$ cat src/rtl/uart_rx_pkg.sv
// Shared UART definitions: FSM state encoding and default bit period,
// kept in one place so a companion transmitter can use the same values.
package uart_rx_pkg;

  typedef enum logic [2:0] {
    ST_IDLE  = 3'd0,
    ST_START = 3'd1,
    ST_DATA  = 3'd2,
    ST_STOP  = 3'd3,
    ST_BREAK = 3'd4
  } uart_state_e;

  localparam int CLKS_PER_BIT_DEFAULT = 16;

endpackage

$ cat src/rtl/uart_rx_sync2.sv
// Two-flop synchronizer for the asynchronous serial line; presets to 1
// so that reset looks like an idle (marking) line.
module sync2 (
  input  logic clk,
  input  logic reset_bar,
  input  logic d_i,
  output logic q_o
);

  logic meta_q;

  always_ff @(posedge clk or negedge reset_bar) begin
    if (!reset_bar) begin
      meta_q <= 1'b1;
      q_o    <= 1'b1;
    end else begin
      meta_q <= d_i;
      q_o    <= meta_q;
    end
  end

endmodule

$ cat src/rtl/uart_rx.sv
// 8N1 UART receiver: centre-samples each bit, holds the last good byte
// for a consumer, and flags overruns and framing errors.
module uart_rx
  import uart_rx_pkg::*;
#(
  parameter int CLKS_PER_BIT = CLKS_PER_BIT_DEFAULT
) (
  input  logic       clk,
  input  logic       reset_bar,
  input  logic       rxd,
  input  logic       rd,
  output logic [7:0] data,
  output logic       valid,
  output logic       overrun,
  output logic       frame_err,
  output logic       busy
);

  localparam int CW = $clog2(CLKS_PER_BIT);
  localparam logic [CW-1:0] HALF_LAST = CW'(CLKS_PER_BIT / 2 - 1);
  localparam logic [CW-1:0] BIT_LAST  = CW'(CLKS_PER_BIT - 1);

  logic          rxd_s;
  uart_state_e   state_q;
  logic [CW-1:0] cnt_q;
  logic [2:0]    idx_q;
  logic [7:0]    shift_q;
  logic [7:0]    data_q;
  logic          valid_q;
  logic          overrun_q;
  logic          frame_err_q;
  logic          busy_q;

  sync2 u_sync (
    .clk       (clk),
    .reset_bar (reset_bar),
    .d_i       (rxd),
    .q_o       (rxd_s)
  );

  always_ff @(posedge clk or negedge reset_bar) begin
    if (!reset_bar) begin
      state_q     <= ST_IDLE;
      cnt_q       <= '0;
      idx_q       <= '0;
      shift_q     <= '0;
      data_q      <= '0;
      valid_q     <= 1'b0;
      overrun_q   <= 1'b0;
      frame_err_q <= 1'b0;
      busy_q      <= 1'b0;
    end else begin
      frame_err_q <= 1'b0;
      if (rd && valid_q) begin
        valid_q   <= 1'b0;
        overrun_q <= 1'b0;
      end
      case (state_q)
        ST_IDLE: begin
          if (!rxd_s) begin
            state_q <= ST_START;
            cnt_q   <= '0;
            busy_q  <= 1'b1;
          end
        end
        ST_START: begin
          if (cnt_q == HALF_LAST) begin
            cnt_q <= '0;
            idx_q <= '0;
            if (!rxd_s) begin
              state_q <= ST_DATA;
            end else begin
              state_q <= ST_IDLE;
              busy_q  <= 1'b0;
            end
          end else begin
            cnt_q <= cnt_q + CW'(1);
          end
        end
        ST_DATA: begin
          if (cnt_q == BIT_LAST) begin
            cnt_q          <= '0;
            shift_q[idx_q] <= rxd_s;
            if (idx_q == 3'd7) state_q <= ST_STOP;
            else               idx_q   <= idx_q + 3'd1;
          end else begin
            cnt_q <= cnt_q + CW'(1);
          end
        end
        ST_STOP: begin
          if (cnt_q == BIT_LAST) begin
            cnt_q <= '0;
            if (rxd_s) begin
              state_q <= ST_IDLE;
              busy_q  <= 1'b0;
              data_q  <= shift_q;
              valid_q <= 1'b1;
              // A same-cycle rd consumes the old byte, so no overrun then.
              if (valid_q && !rd) overrun_q <= 1'b1;
            end else begin
              state_q     <= ST_BREAK;
              frame_err_q <= 1'b1;
            end
          end else begin
            cnt_q <= cnt_q + CW'(1);
          end
        end
        ST_BREAK: begin
          if (rxd_s) begin
            state_q <= ST_IDLE;
            busy_q  <= 1'b0;
          end
        end
        default: begin
          state_q <= ST_IDLE;
          busy_q  <= 1'b0;
        end
      endcase
    end
  end

  assign data      = data_q;
  assign valid     = valid_q;
  assign overrun   = overrun_q;
  assign frame_err = frame_err_q;
  assign busy      = busy_q;

endmodule

$ cat config.mk
export PLATFORM = ihp-sg13g2
export DESIGN_NAME = uart_rx
export DESIGN_NICKNAME = d
export VERILOG_FILES = /design/src/rtl/uart_rx_pkg.sv /design/src/rtl/uart_rx_sync2.sv /design/src/rtl/uart_rx.sv
export SDC_FILE = /design/constraint.sdc
export NUM_CORES = 1
export LEC_CHECK = 0
export ABC_AREA = 0
export BUFFER_PORTS_ARGS = -buffer_cell sg13g2_buf_2
export CAP_MARGIN = 20
export CORE_MARGIN = 22
export CORE_UTILIZATION = 49
export DETAILED_ROUTE_END_ITERATION = 12
export GPL_ROUTABILITY_DRIVEN = 0
export PLACE_DENSITY = 0.78
export SLEW_MARGIN = 20
export SYNTH_ARGS = -nofsm -noshare
export SYNTH_HDL_FRONTEND = slang
export SYNTH_HIERARCHICAL = 1
export SYNTH_SLANG_ARGS = --single-unit
export TNS_END_PERCENT = 5
$ cat constraint.sdc
create_clock -name clk -period 1.7 [get_ports clk]
set_input_delay 0.255 -clock clk [delete_from_list [all_inputs] [get_ports clk]]
set_output_delay 0.255 -clock clk [all_outputs]
set_load 0.05 [all_outputs]
==> After elaboration in Yosys (flattened, before gate mapping) <==
Cells that the tools add are included.
{ "op_classes": {"add_sub_neg": 2, "magnitude_cmp": 2, "eq_ne": 14, "mux": 37, "n_bitwise": 1, "n_reduce_logical": 14} }
{ "ops": {"columns": ["operator", "n"], "rows": [
  ["3-bit 2-to-1 mux", 10],
  ["1-bit 2-to-1 mux", 17],
  ["3-bit one-hot mux with 5 select lines", 1],
  ["4-bit 2-to-1 mux", 3],
  ["2-bit != test (second input constant)", 6],
  ["4-bit one-hot mux with 3 select lines", 1],
  ["8-bit bitwise mux", 1],
  ["4-bit AND reduction", 2],
  ["3-bit by 2-bit == test with 1-bit output (second input constant)", 2],
  ["3-bit == test (second input constant)", 2],
  ["3-bit one-hot mux with 2 select lines", 1],
  ["6-bit AND reduction", 1],
  ["1-bit one-hot mux with 5 select lines", 1],
  ["4-bit by 1-bit adder with 4-bit output (second input constant)", 1],
  ["4-bit by 3-bit == test with 1-bit output (second input constant)", 1],
  ["4-bit == test (second input constant)", 1],
  ["3-bit by 4-bit < comparator with 1-bit output (second input constant)", 1],
  ["2-bit AND reduction", 2],
  ["3-bit by 1-bit adder with 3-bit output (second input constant)", 1],
  ["1-bit demux with 3-bit select", 1],
  ["3-bit by 1-bit == test with 1-bit output (second input constant)", 1],
  ["3-bit by 1-bit >= comparator with 1-bit output (second input constant)", 1],
  ["1-bit logical AND", 3],
  ["3-bit zero test", 1],
  ["other kinds (8)", 8]
]} }
{ "totals": {"reg_bits": 32, "out_inout_bits": 12} }

==> Depth between registers and ports, before layout <==
Gate-level depths: netlist of the first run.
{ "logic_depth": {"word_depth": 6, "ltp_mapped": 6, "mapped_depth_nobuf": 5} }

==> Cells and area by module <==
Netlist of the first run, hierarchy kept.
{ "by_module_without_submodules": {"columns": ["module", "n_inst", "cells_each", "area_each_um2"], "rows": [
  ["uart_rx", 1, 134, 2569.1],
  ["sync2", 1, 4, 112.5]
]} }

==> Least setup slack after synthesis of the first run <==
No wires, ideal clock.
{ "synth_path": {"kind": "register to register", "startpoint": "register cnt_q[3]", "endpoint": "register data_q[0], in the netlist data[0]", "setup_ps": 123, "arrival_ps": 984, "path_slack_ps": 593, "stages_incl_launch_ff": 6, "path_buffers": 2, "period_less_slack_ps": 1107, "path_cell_list": "dfrbpq_1 buf_8 nand4_1 nor4_1 buf_2 mux2_1"} }
{ "synth_via": {"elab_chain_len": 2} }
{ "synth_rtl": {"columns": ["element", "line_no", "source"], "rows": [
  ["from (decl)", "uart_rx.sv:25", "logic [CW-1:0] cnt_q;"],
  ["from (signal assigned)", "uart_rx.sv:77", "cnt_q <= cnt_q + CW'(1);"],
  ["from (signal assigned)", "uart_rx.sv:87", "cnt_q <= cnt_q + CW'(1);"],
  ["from (signal assigned)", "uart_rx.sv:105", "cnt_q <= cnt_q + CW'(1);"],
  ["4-bit == test", "uart_rx.sv:91", "if (cnt_q == BIT_LAST) begin"],
  ["3-bit AND reduction (no line)", null, null],
  ["to (signal assigned)", "uart_rx.sv:96", "data_q <= shift_q;"],
  ["to (decl)", "uart_rx.sv:28", "logic [7:0] data_q;"]
]} }
No other way between the ends.
A chain may end at the register's enable or synchronous reset.

==> Final worst setup path of the first run <==
{ "layout_path": {"startpoint": "register cnt_q[2]", "endpoint": "register data_q[7], in the netlist data[7]"} }
Same word-level chain as after synthesis.

==> run_results.csv, run 1 <==
group,metric,value,unit
critical_path,cp-start-kind,"flop",
worst_hold_path,hold_depth,2,
critical_path,crit_required,1.80,ns
worst_hold_path,holdPathEnd,"u_sync/meta_q",
die,io_pins,16,
grt,grtUsageTotal,0.0486,
clock_network,max-clock-path-buffers,2,
grt,grt_pass1_wl,7280,um
grt,grt_max_degree,9,
yosys,yosys.area_share.simple,0.179,
yosys,ys_ff_latch,32,
clock_network,post_cts.repair.setup_buffers,0,
die,initial_core_util,0.508,
yosys,muxShareOfSynthArea,0.108,
die,die_h,118,um
layout,fin_util,0.565,
critical_path,cp_cell_sequence,"nand4_1 -> nor4_1 -> buf_1 -> mux2_1",
sta,fin_skew,0.00602,ns
die,tapCellCount,0,
yosys,yosysWarnings,4,
yosys,synth_comb_area_leader,"simple AND/OR/NAND/NOR gates",
route,initialDrtViolationCount,79,
sta,tightest_slew,0.326,ns
die,dieWidth,118,um
clock_network,cts_inserted_buffers,9,
placed_design,io_buffers,15,
die,num_rows,19,
yosys,yosysMostFrequentCell,"dfrbpq_1",
clock_network,cts_num_sinks,32,
critical_path,cp_num_buf_inv,1,
layout,diodes,0,
sta,min_period,1.34,ns
die,core,0.00527,sq mm
yosys,netlist_area,0.00268,sq mm
run,maxCapViolCount,0,
yosys,synth.top_cell.area_share,0.585,
clock_network,cts-htree-levels,3,
critical_path,cp_max_fo,8,
layout,fin_nets,175,
clock_network,cts_tree,"built",
sta,slew_viol_final,0,
sta,maxSlewHeadroom,0.870,
grt,grt_pass1_vias,1133,
route,drt_wl_total,4390,um
yosys,synthXorXnorAreaFrac,0.00541,
sta,drv_fanout,0,
route,dr_total_vias,1089,
yosys,synthCells,138,
critical_path,worst_ep_arrival_time,1.44,ns
sta,clock.fmax,744,MHz
sta,rsz0062_at_grt,"false",
yosys,ys_types,24,
route,wl_metal3,1890,um
sta,setup_viol,0,
grt,antenna_found_initial,0,
route,antenna_left,0,
placed_design,dp_hpwl,3300,um
critical_path,critPathMaxStageDelay,0.30,ns
yosys,synth_nets,142,
yosys,synth-seq-area-share,0.585,
sta,hold_slack,0.144,ns
route,wl_per_cell,26.0,um
yosys,synth_compound_area_frac,0.0785,
critical_path,critPathTopFamily,"simple AND/OR/NAND/NOR gates",
route,viasPerCell,6.44,
route,wl_metal4,98,um
critical_path,worst_r2r_path_depth,4,
route,wl_metal2,2410,um
yosys,synth_area_leaders,"dfrbpq_1 58%, mux2_1 11%, nor2_1 3.0%, a21oi_1 2.7%, nand2_1 2.7%",
route,post-route-drc-count,0,
critical_path,timing.rr.end,"data[7]",
run_status,run_status,"finished clean",
yosys,syn_avg_cell_area,19.4,sq um
clock_network,post_cts_resized,0,
clock_network,clkLatencyLatePin,0.22,ns
power,p_per_area,649,mW/mm^2
critical_path,reg2reg_from,"cnt_q[2]",
yosys,synth_ff_type,"dfrbpq_1",
grt,overflow,0,
worst_hold_path,min_from,"rxd",
yosys,synth_top_cell_by_area,"dfrbpq_1",
layout,area_delta_synth_final,11.2,%
critical_path,path_class,"flop to flop",
power,leakage,161,nW
clock_network,path_clk_slew,0.04,ns
sta,hold_viol,0,
clock_network,cts_root_buf,"buf_4",
power,peakVddDrop,4480,uV
yosys,synth_common_cells,"32 x dfrbpq_1, 16 x mux2_1, 11 x nor2_1, 10 x nand2_1, 9 x inv_1",
worst_hold_path,hp-class,"input port to flop",
critical_path,r2r_slack,0.36,ns
clock_network,cts_hold_buf,0,
layout,drive_above_1_share,0.166,
sta,timing.setup.tns,0,ns
die,die-area,0.0139,sq mm
critical_path,end_kind,"flop",
critical_path,cpMaxStageDelayCell,"nand4_1",
sta,timing.final.crit_share,0.791,
route,first_pass_iters,4,
[worst max-delay path by stage]
stage,from,end,slack [ns],cells after the start
finish,cnt_q[2],data[7],0.36,4
floorplan,cnt_q[3],data[0],0.59,5
CTS,cnt_q[0],data[2],0.36,4
global placement,cnt_q[0],data[3],0.44,4
detailed placement,cnt_q[0],data[2],0.37,4
global route,cnt_q[0],overrun,0.22,5
[metrics by stage]
stage	setup WS, ns	total power, mW	instance area (sq um)	instances
after floorplan	0.593	1.49	2680	138
after global placement	0.439	1.55	2850	160
after detailed placement	0.371	1.58	2850	160
after CTS	0.359	1.94	2980	169
after global routing	0.220	2.02	2980	169
final	0.355	1.93	2980	169
[layer usage]
metal / GRT usage / part of all wire
Metal2: 0.132 / 0.55
Metal3: 0.0705 / 0.43
Metal5: 0 / 0
Metal4: 0 / 0.022
[area by class of cell]
class | count | area (sq um)
clock buffers | 9 | 131
fillers | 271 | 2290
inverters | 11 | 63.5
multi-input cells | 90 | 996
flip-flops and latches | 32 | 1570
repair buffers | 27 | 223
[cell families after synthesis]
| logic type | after synthesis |
|---|---|
| AOI/OAI and AO/OA | 21 |
| and+or+nand+nor | 52 |
| DFF | 32 |
| xor gates and xnor gates | 1 |
| muxes | 16 |
| buffers and inverters | 16 |
[sequential cells by signal, indices dropped and copies added, names as in the netlist]
register	flops
frame_err	1
busy	1
valid	1
cnt_q	4
shift_q	8
u_sync/q_o	1
u_sync/meta_q	1
state_q	3
idx_q	3
data	8
overrun	1
[cells in the final DEF (no fill, tap or decap), drive strengths merged]
master,n
nor2b,3
nand4,5
a221oi,3
nor2,11
nor4,3
nand3,6
and2,1
and4,1
inv,11
nor3,4
o21ai,8
a22oi,2
dfrbpq,32
a21oi,8
nand2,10
buf,36
nand2b,7
xnor2,1
mux2,16
or4,1
[where the power goes]
part,switching (mW),internal [mW]
sequential,0.0760,1.16
clock,0.169,0.193
combinational,0.215,0.120
total,0.460,1.47
(Power assumes the default switching activity.)
==> inputs of run 2 (changes only) <==
==> constraint.sdc (replaced) <==
create_clock -name clk -period 1.4 [get_ports clk]
set_input_delay 0.21 -clock clk [delete_from_list [all_inputs] [get_ports clk]]
set_output_delay 0.21 -clock clk [all_outputs]
set_load 0.05 [all_outputs]
==> run 2 against run 1 <==
Power increased by 20%; die area unchanged; global-route usage decreased by 0.44 points; core utilization unchanged; setup slack got worse by 0.14 ns; non-clock buffer count unchanged; sequential cell count unchanged; worst hold slack got worse by 0.048 ns; fmax increased by 13%; first-iteration DRC count decreased by 5.1%; critical path type unchanged; critical endpoint is now shift_q[7].
==> run_results.csv, run 2 (same netlist as run 1, synthesis figures left out) <==
group,metric,value,unit
run_status,run_status,"finished clean",
sta,min_period,1.19,ns
clock_network,max-clock-path-buffers,2,
layout,area_delta_synth_final,11.2,%
clock_network,post_cts_resized,0,
worst_hold_path,hp-class,"input port to flop",
clock_network,cts_inserted_buffers,9,
route,viasPerCell,6.62,
sta,setup_viol,0,
sta,timing.final.crit_share,0.848,
route,first_pass_iters,4,
sta,fin_skew,0.00302,ns
power,p_per_area,780,mW/mm^2
clock_network,cts_num_sinks,32,
sta,tightest_slew,0.285,ns
power,p_total,2.32,mW
die,io_pins,16,
placed_design,dp_hpwl,3050,um
route,wl_per_cell,23.4,um
critical_path,startpoint,"cnt_q[0]",
route,drt_wl_total,3950,um
clock_network,cts_root_buf,"buf_4",
clock_network,post_cts.repair.setup_buffers,0,
die,core,0.00527,sq mm
power,leakage,159,nW
route,dr_total_vias,1119,
layout,stdcell_area,0.00298,sq mm
grt,antenna_found_initial,0,
die,tapCellCount,0,
layout,layout_commonest_cell,"dfrbpq_1",
grt,grt_pass1_vias,1094,
sta,maxSlewHeadroom,0.886,
worst_hold_path,min_from,"rxd",
sta,clock.fmax,842,MHz
sta,timing.setup.tns,0,ns
power,peakVddDrop,4520,uV
layout,fin_nets,175,
critical_path,cp-start-kind,"flop",
critical_path,worst_ep_arrival_time,1.29,ns
clock_network,path_clk_slew,0.04,ns
layout,drive_above_1_share,0.166,
clock_network,cts-htree-levels,3,
clock_network,cts_tree,"built",
route,post-route-drc-count,0,
layout,diodes,0,
clock_network,clkLatencyLatePin,0.22,ns
die,num_rows,19,
critical_path,path_class,"flop to flop",
run,maxCapViolCount,0,
sta,hold_viol,0,
clock_network,cts_hold_buf,0,
critical_path,end_kind,"flop",
route,antenna_left,0,
die,die-area,0.0139,sq mm
sta,slew_viol_final,0,
placed_design,io_buffers,15,
layout,final_cell_mix,"32 x dfrbpq_1, 16 x mux2_1, 15 x buf_2, 12 x buf_1, 11 x nor2_1",
grt,grt_max_degree,9,
die,dieWidth,118,um
critical_path,cp_max_fo,7,
grt,grtUsageTotal,0.0442,
critical_path,reg2reg_from,"cnt_q[0]",
grt,overflow,0,
die,die_h,118,um
route,initialDrtViolationCount,75,
grt,grt_pass1_wl,6570,um
placed_design,placed_area,0.00285,sq mm
die,initial_core_util,0.508,
critical_path,crit_required,1.50,ns
sta,rsz0062_at_grt,"false",
sta,drv_fanout,0,
[run 2: final timing paths]
kind,cells after the start,slack [ns],endpoint
max in group asynchronous,2,0.89,cnt_q[1]
hold / removal,2,0.1,u_sync/meta_q
setup reg to reg,5,0.21,shift_q[7]
hold reg to reg,0,0.20,u_sync/q_o
min in group asynchronous,1,0.22,shift_q[3]
setup / recovery,5,0.21,shift_q[7]
[run 2: area by class of cell]
type | count | area, sq um
sequential | 32 | 1570
inverter | 11 | 63.5
multi-input combinational | 90 | 996
fill | 283 | 2290
clock buffer | 9 | 131
timing repair buffer | 27 | 223
[run 2: worst max-delay path, cell delays in order (launching register included)]
cell      delay (ns)
dfrbpq_1        0.24
nand4_1         0.16
buf_1           0.14
nor4_2          0.24
nand3_1         0.15
mux2_1          0.15
[run 2: metrics by stage]
stage / hold slack (ns) / instances / setup WS (ns) / util
floorplan: 0.184 / 138 / 0.293 / -
global placement: 0.184 / 160 / 0.255 / 0.540
detailed placement: 0.184 / 160 / 0.221 / 0.540
CTS: 0.0864 / 169 / 0.213 / 0.565
global route: 0.0753 / 169 / 0.0943 / 0.565
finish: 0.0961 / 169 / 0.212 / 0.565
[run 2: layer usage]
layer	vias to the layer above	track usage	wire (um)
Metal1	575	-	-
Metal2	503	0.109	1970
Metal3	41	0.0718	1830
Metal4	0	0.000690	150
Metal5	-	0	0
[run 2: power breakdown]
group / internal (mW) / total (mW) / switching (mW)
registers: 1.41 / 1.50 / 0.0868
logic: 0.147 / 0.403 / 0.257
clock network: 0.234 / 0.425 / 0.191
total: 1.79 / 2.32 / 0.534
==> inputs of run 3 (changes only) <==
==> constraint.sdc (replaced) <==
create_clock -name clk -period 1.16 [get_ports clk]
set_input_delay 0.174 -clock clk [delete_from_list [all_inputs] [get_ports clk]]
set_output_delay 0.174 -clock clk [all_outputs]
set_load 0.05 [all_outputs]
==> run 3 against run 2 <==
Register-to-register slack got worse by 0.13 ns; non-clock buffer count grew 8; worst hold slack worse by 0.034 ns; power is 23% higher; critical endpoint is now data[7]; highest routed layer unchanged.
==> run_results.csv, run 3 (same netlist as run 1, synthesis figures left out) <==
group,metric,value,unit
worst_hold_path,min_from,"rxd",
worst_hold_path,hp-class,"input port to flop",
route,post-route-drc-count,0,
layout,drive_above_1_share,0.175,
sta,hold_viol,0,
power,seqPwrFrac,0.618,
route,drt_wl_total,4110,um
critical_path,path_class,"flop to flop",
layout,regArea,0.00157,sq mm
sta,fin_skew,0.00361,ns
power,comb_power_share,0.199,
critical_path,end_kind,"flop",
layout,nFillCells,286,
clock_network,cts_tree,"built",
placed_design,placed_area,0.00292,sq mm
critical_path,cp_max_fo,8,
grt,grt_pass1_vias,1139,
sta,min_period,1.08,ns
layout,fin_cells,177,
layout,multiInputGateArea,996,sq um
layout,fin_nets,183,
die,num_rows,19,
die,tapCellCount,0,
clock_network,cts_num_sinks,32,
sta,maxSlewHeadroom,0.874,
critical_path,cp_cell_sequence,"nand4_1 -> nor4_1 -> buf_8 -> mux2_1",
sta,rsz0062_at_grt,"true",
die,dieWidth,118,um
critical_path,reg2reg_from,"cnt_q[1]",
route,wl_metal2,2200,um
die,die-area,0.0139,sq mm
grt,overflow,0,
sta,drv_fanout,0,
critical_path,cp-start-kind,"flop",
sta,slew_viol_final,0,
route,wl_metal4,90,um
route,dr_total_vias,1119,
critical_path,worst_ep_arrival_time,1.18,ns
power,net-switching-power,662,uW
clock_network,path_clk_slew,0.04,ns
grt,grtUsageTotal,0.0449,
critical_path,crit_required,1.26,ns
route,viasPerCell,6.32,
layout,stdcell_area,0.00306,sq mm
clock_network,clkLatencyLatePin,0.22,ns
sta,clock.fmax,929,MHz
clock_network,cts_hold_buf,0,
placed_design,dp.cells,167,
power,internal_power,2.19,mW
power,peakVddDrop,9650,uV
route,wl_metal3,1820,um
die,core,0.00527,sq mm
die,io_pins,16,
power,p_total,2.86,mW
die,die_h,118,um
critical_path,cpMaxStageDelayCell,"nor4_1",
sta,setup_viol,0,
critical_path,critPathMaxStageDelay,0.31,ns
placed_design,dp_hpwl,3150,um
clock_network,cts_root_buf,"buf_4",
die,initial_core_util,0.508,
power,p_sw_frac,0.232,
route,initialDrtViolationCount,67,
route,first_pass_iters,4,
layout,diodes,0,
layout,area_delta_synth_final,14.3,%
power,p_per_area,932,mW/mm^2
critical_path,startpoint,"cnt_q[1]",
layout,layout_commonest_cell,"dfrbpq_1",
layout,final_cell_mix,"32 x dfrbpq_1, 17 x buf_1, 16 x mux2_1, 16 x buf_2, 11 x nor2_1",
route,top_layer_used,"Metal4",
layout,fin_util,0.581,
sta,tightest_slew,0.315,ns
placed_design,io_buffers,15,
clock_network,cts_inserted_buffers,9,
clock_network,cts-htree-levels,3,
route,wl_per_cell,23.2,um
run,maxCapViolCount,0,
grt,antenna_found_initial,0,
sta,timing.setup.tns,0,ns
route,antenna_left,0,
grt,grt_max_degree,9,
sta,timing.final.crit_share,0.928,
grt,grt_pass1_wl,6840,um
power,leakage,152,nW
power,power.clock.fraction,0.182,
clock_network,max-clock-path-buffers,2,
run_status,run_status,"finished clean",
run 3: path summary, 6_finish.rpt:
path	slack [ns]	endpoint	cells after the start
max in group asynchronous	0.66	data[4]	2
worst min-delay path	0.06	u_sync/meta_q	2
worst max-delay path	0.08	data[7]	4
worst min register to register	0.20	u_sync/q_o	0
worst max register to register	0.08	data[7]	4
min in group asynchronous	0.19	busy	1
run 3: timing repair:
| action | in CTS | in global routing |
|---|---|---|
| setup buffers | 0 | 1 |
| endpoints found under the setup margin | 0 | 8 |
| resized for setup | 0 | 1 |
run 3: worst max-delay path, delay by kind of cell (launching register included):
family	cells	cell delay, ns
DFF	1	0.19
muxes	1	0.16
and+or+nand+nor	2	0.45
buffers and inverters	1	0.17
run 3: through the flow:
stage                     setup slack (ns)  hold slack (ns)
after global routing              -0.00769           0.0390
after floorplan                     0.0527            0.184
final                               0.0839           0.0618
after global placement               0.127            0.185
after CTS                           0.0533           0.0542
after detailed placement            0.0594            0.187
run 3: layout make-up:
class                   count  area share
flip-flops and latches     32       0.512
multi-input cells          90       0.325
repair buffers             35       0.100
clock buffers               9      0.0426
inverters                  11      0.0207
run 3: routing by layer:
metal / up-vias / track usage
Metal5: - / 0
Metal4: 0 / 0
Metal3: 21 / 0.0672
Metal2: 510 / 0.119
Metal1: 588 / -
run 3: power by group through the flow:
stage | sequential [mW] | combinational [mW] | clock [mW]
finish | 1.77 | 0.569 | 0.520
CTS | 1.76 | 0.555 | 0.532
floorplan | 1.85 | 0.333 | 0
detailed placement | 1.78 | 0.553 | 0
global route | 1.78 | 0.628 | 0.573
global placement | 1.77 | 0.527 | 0
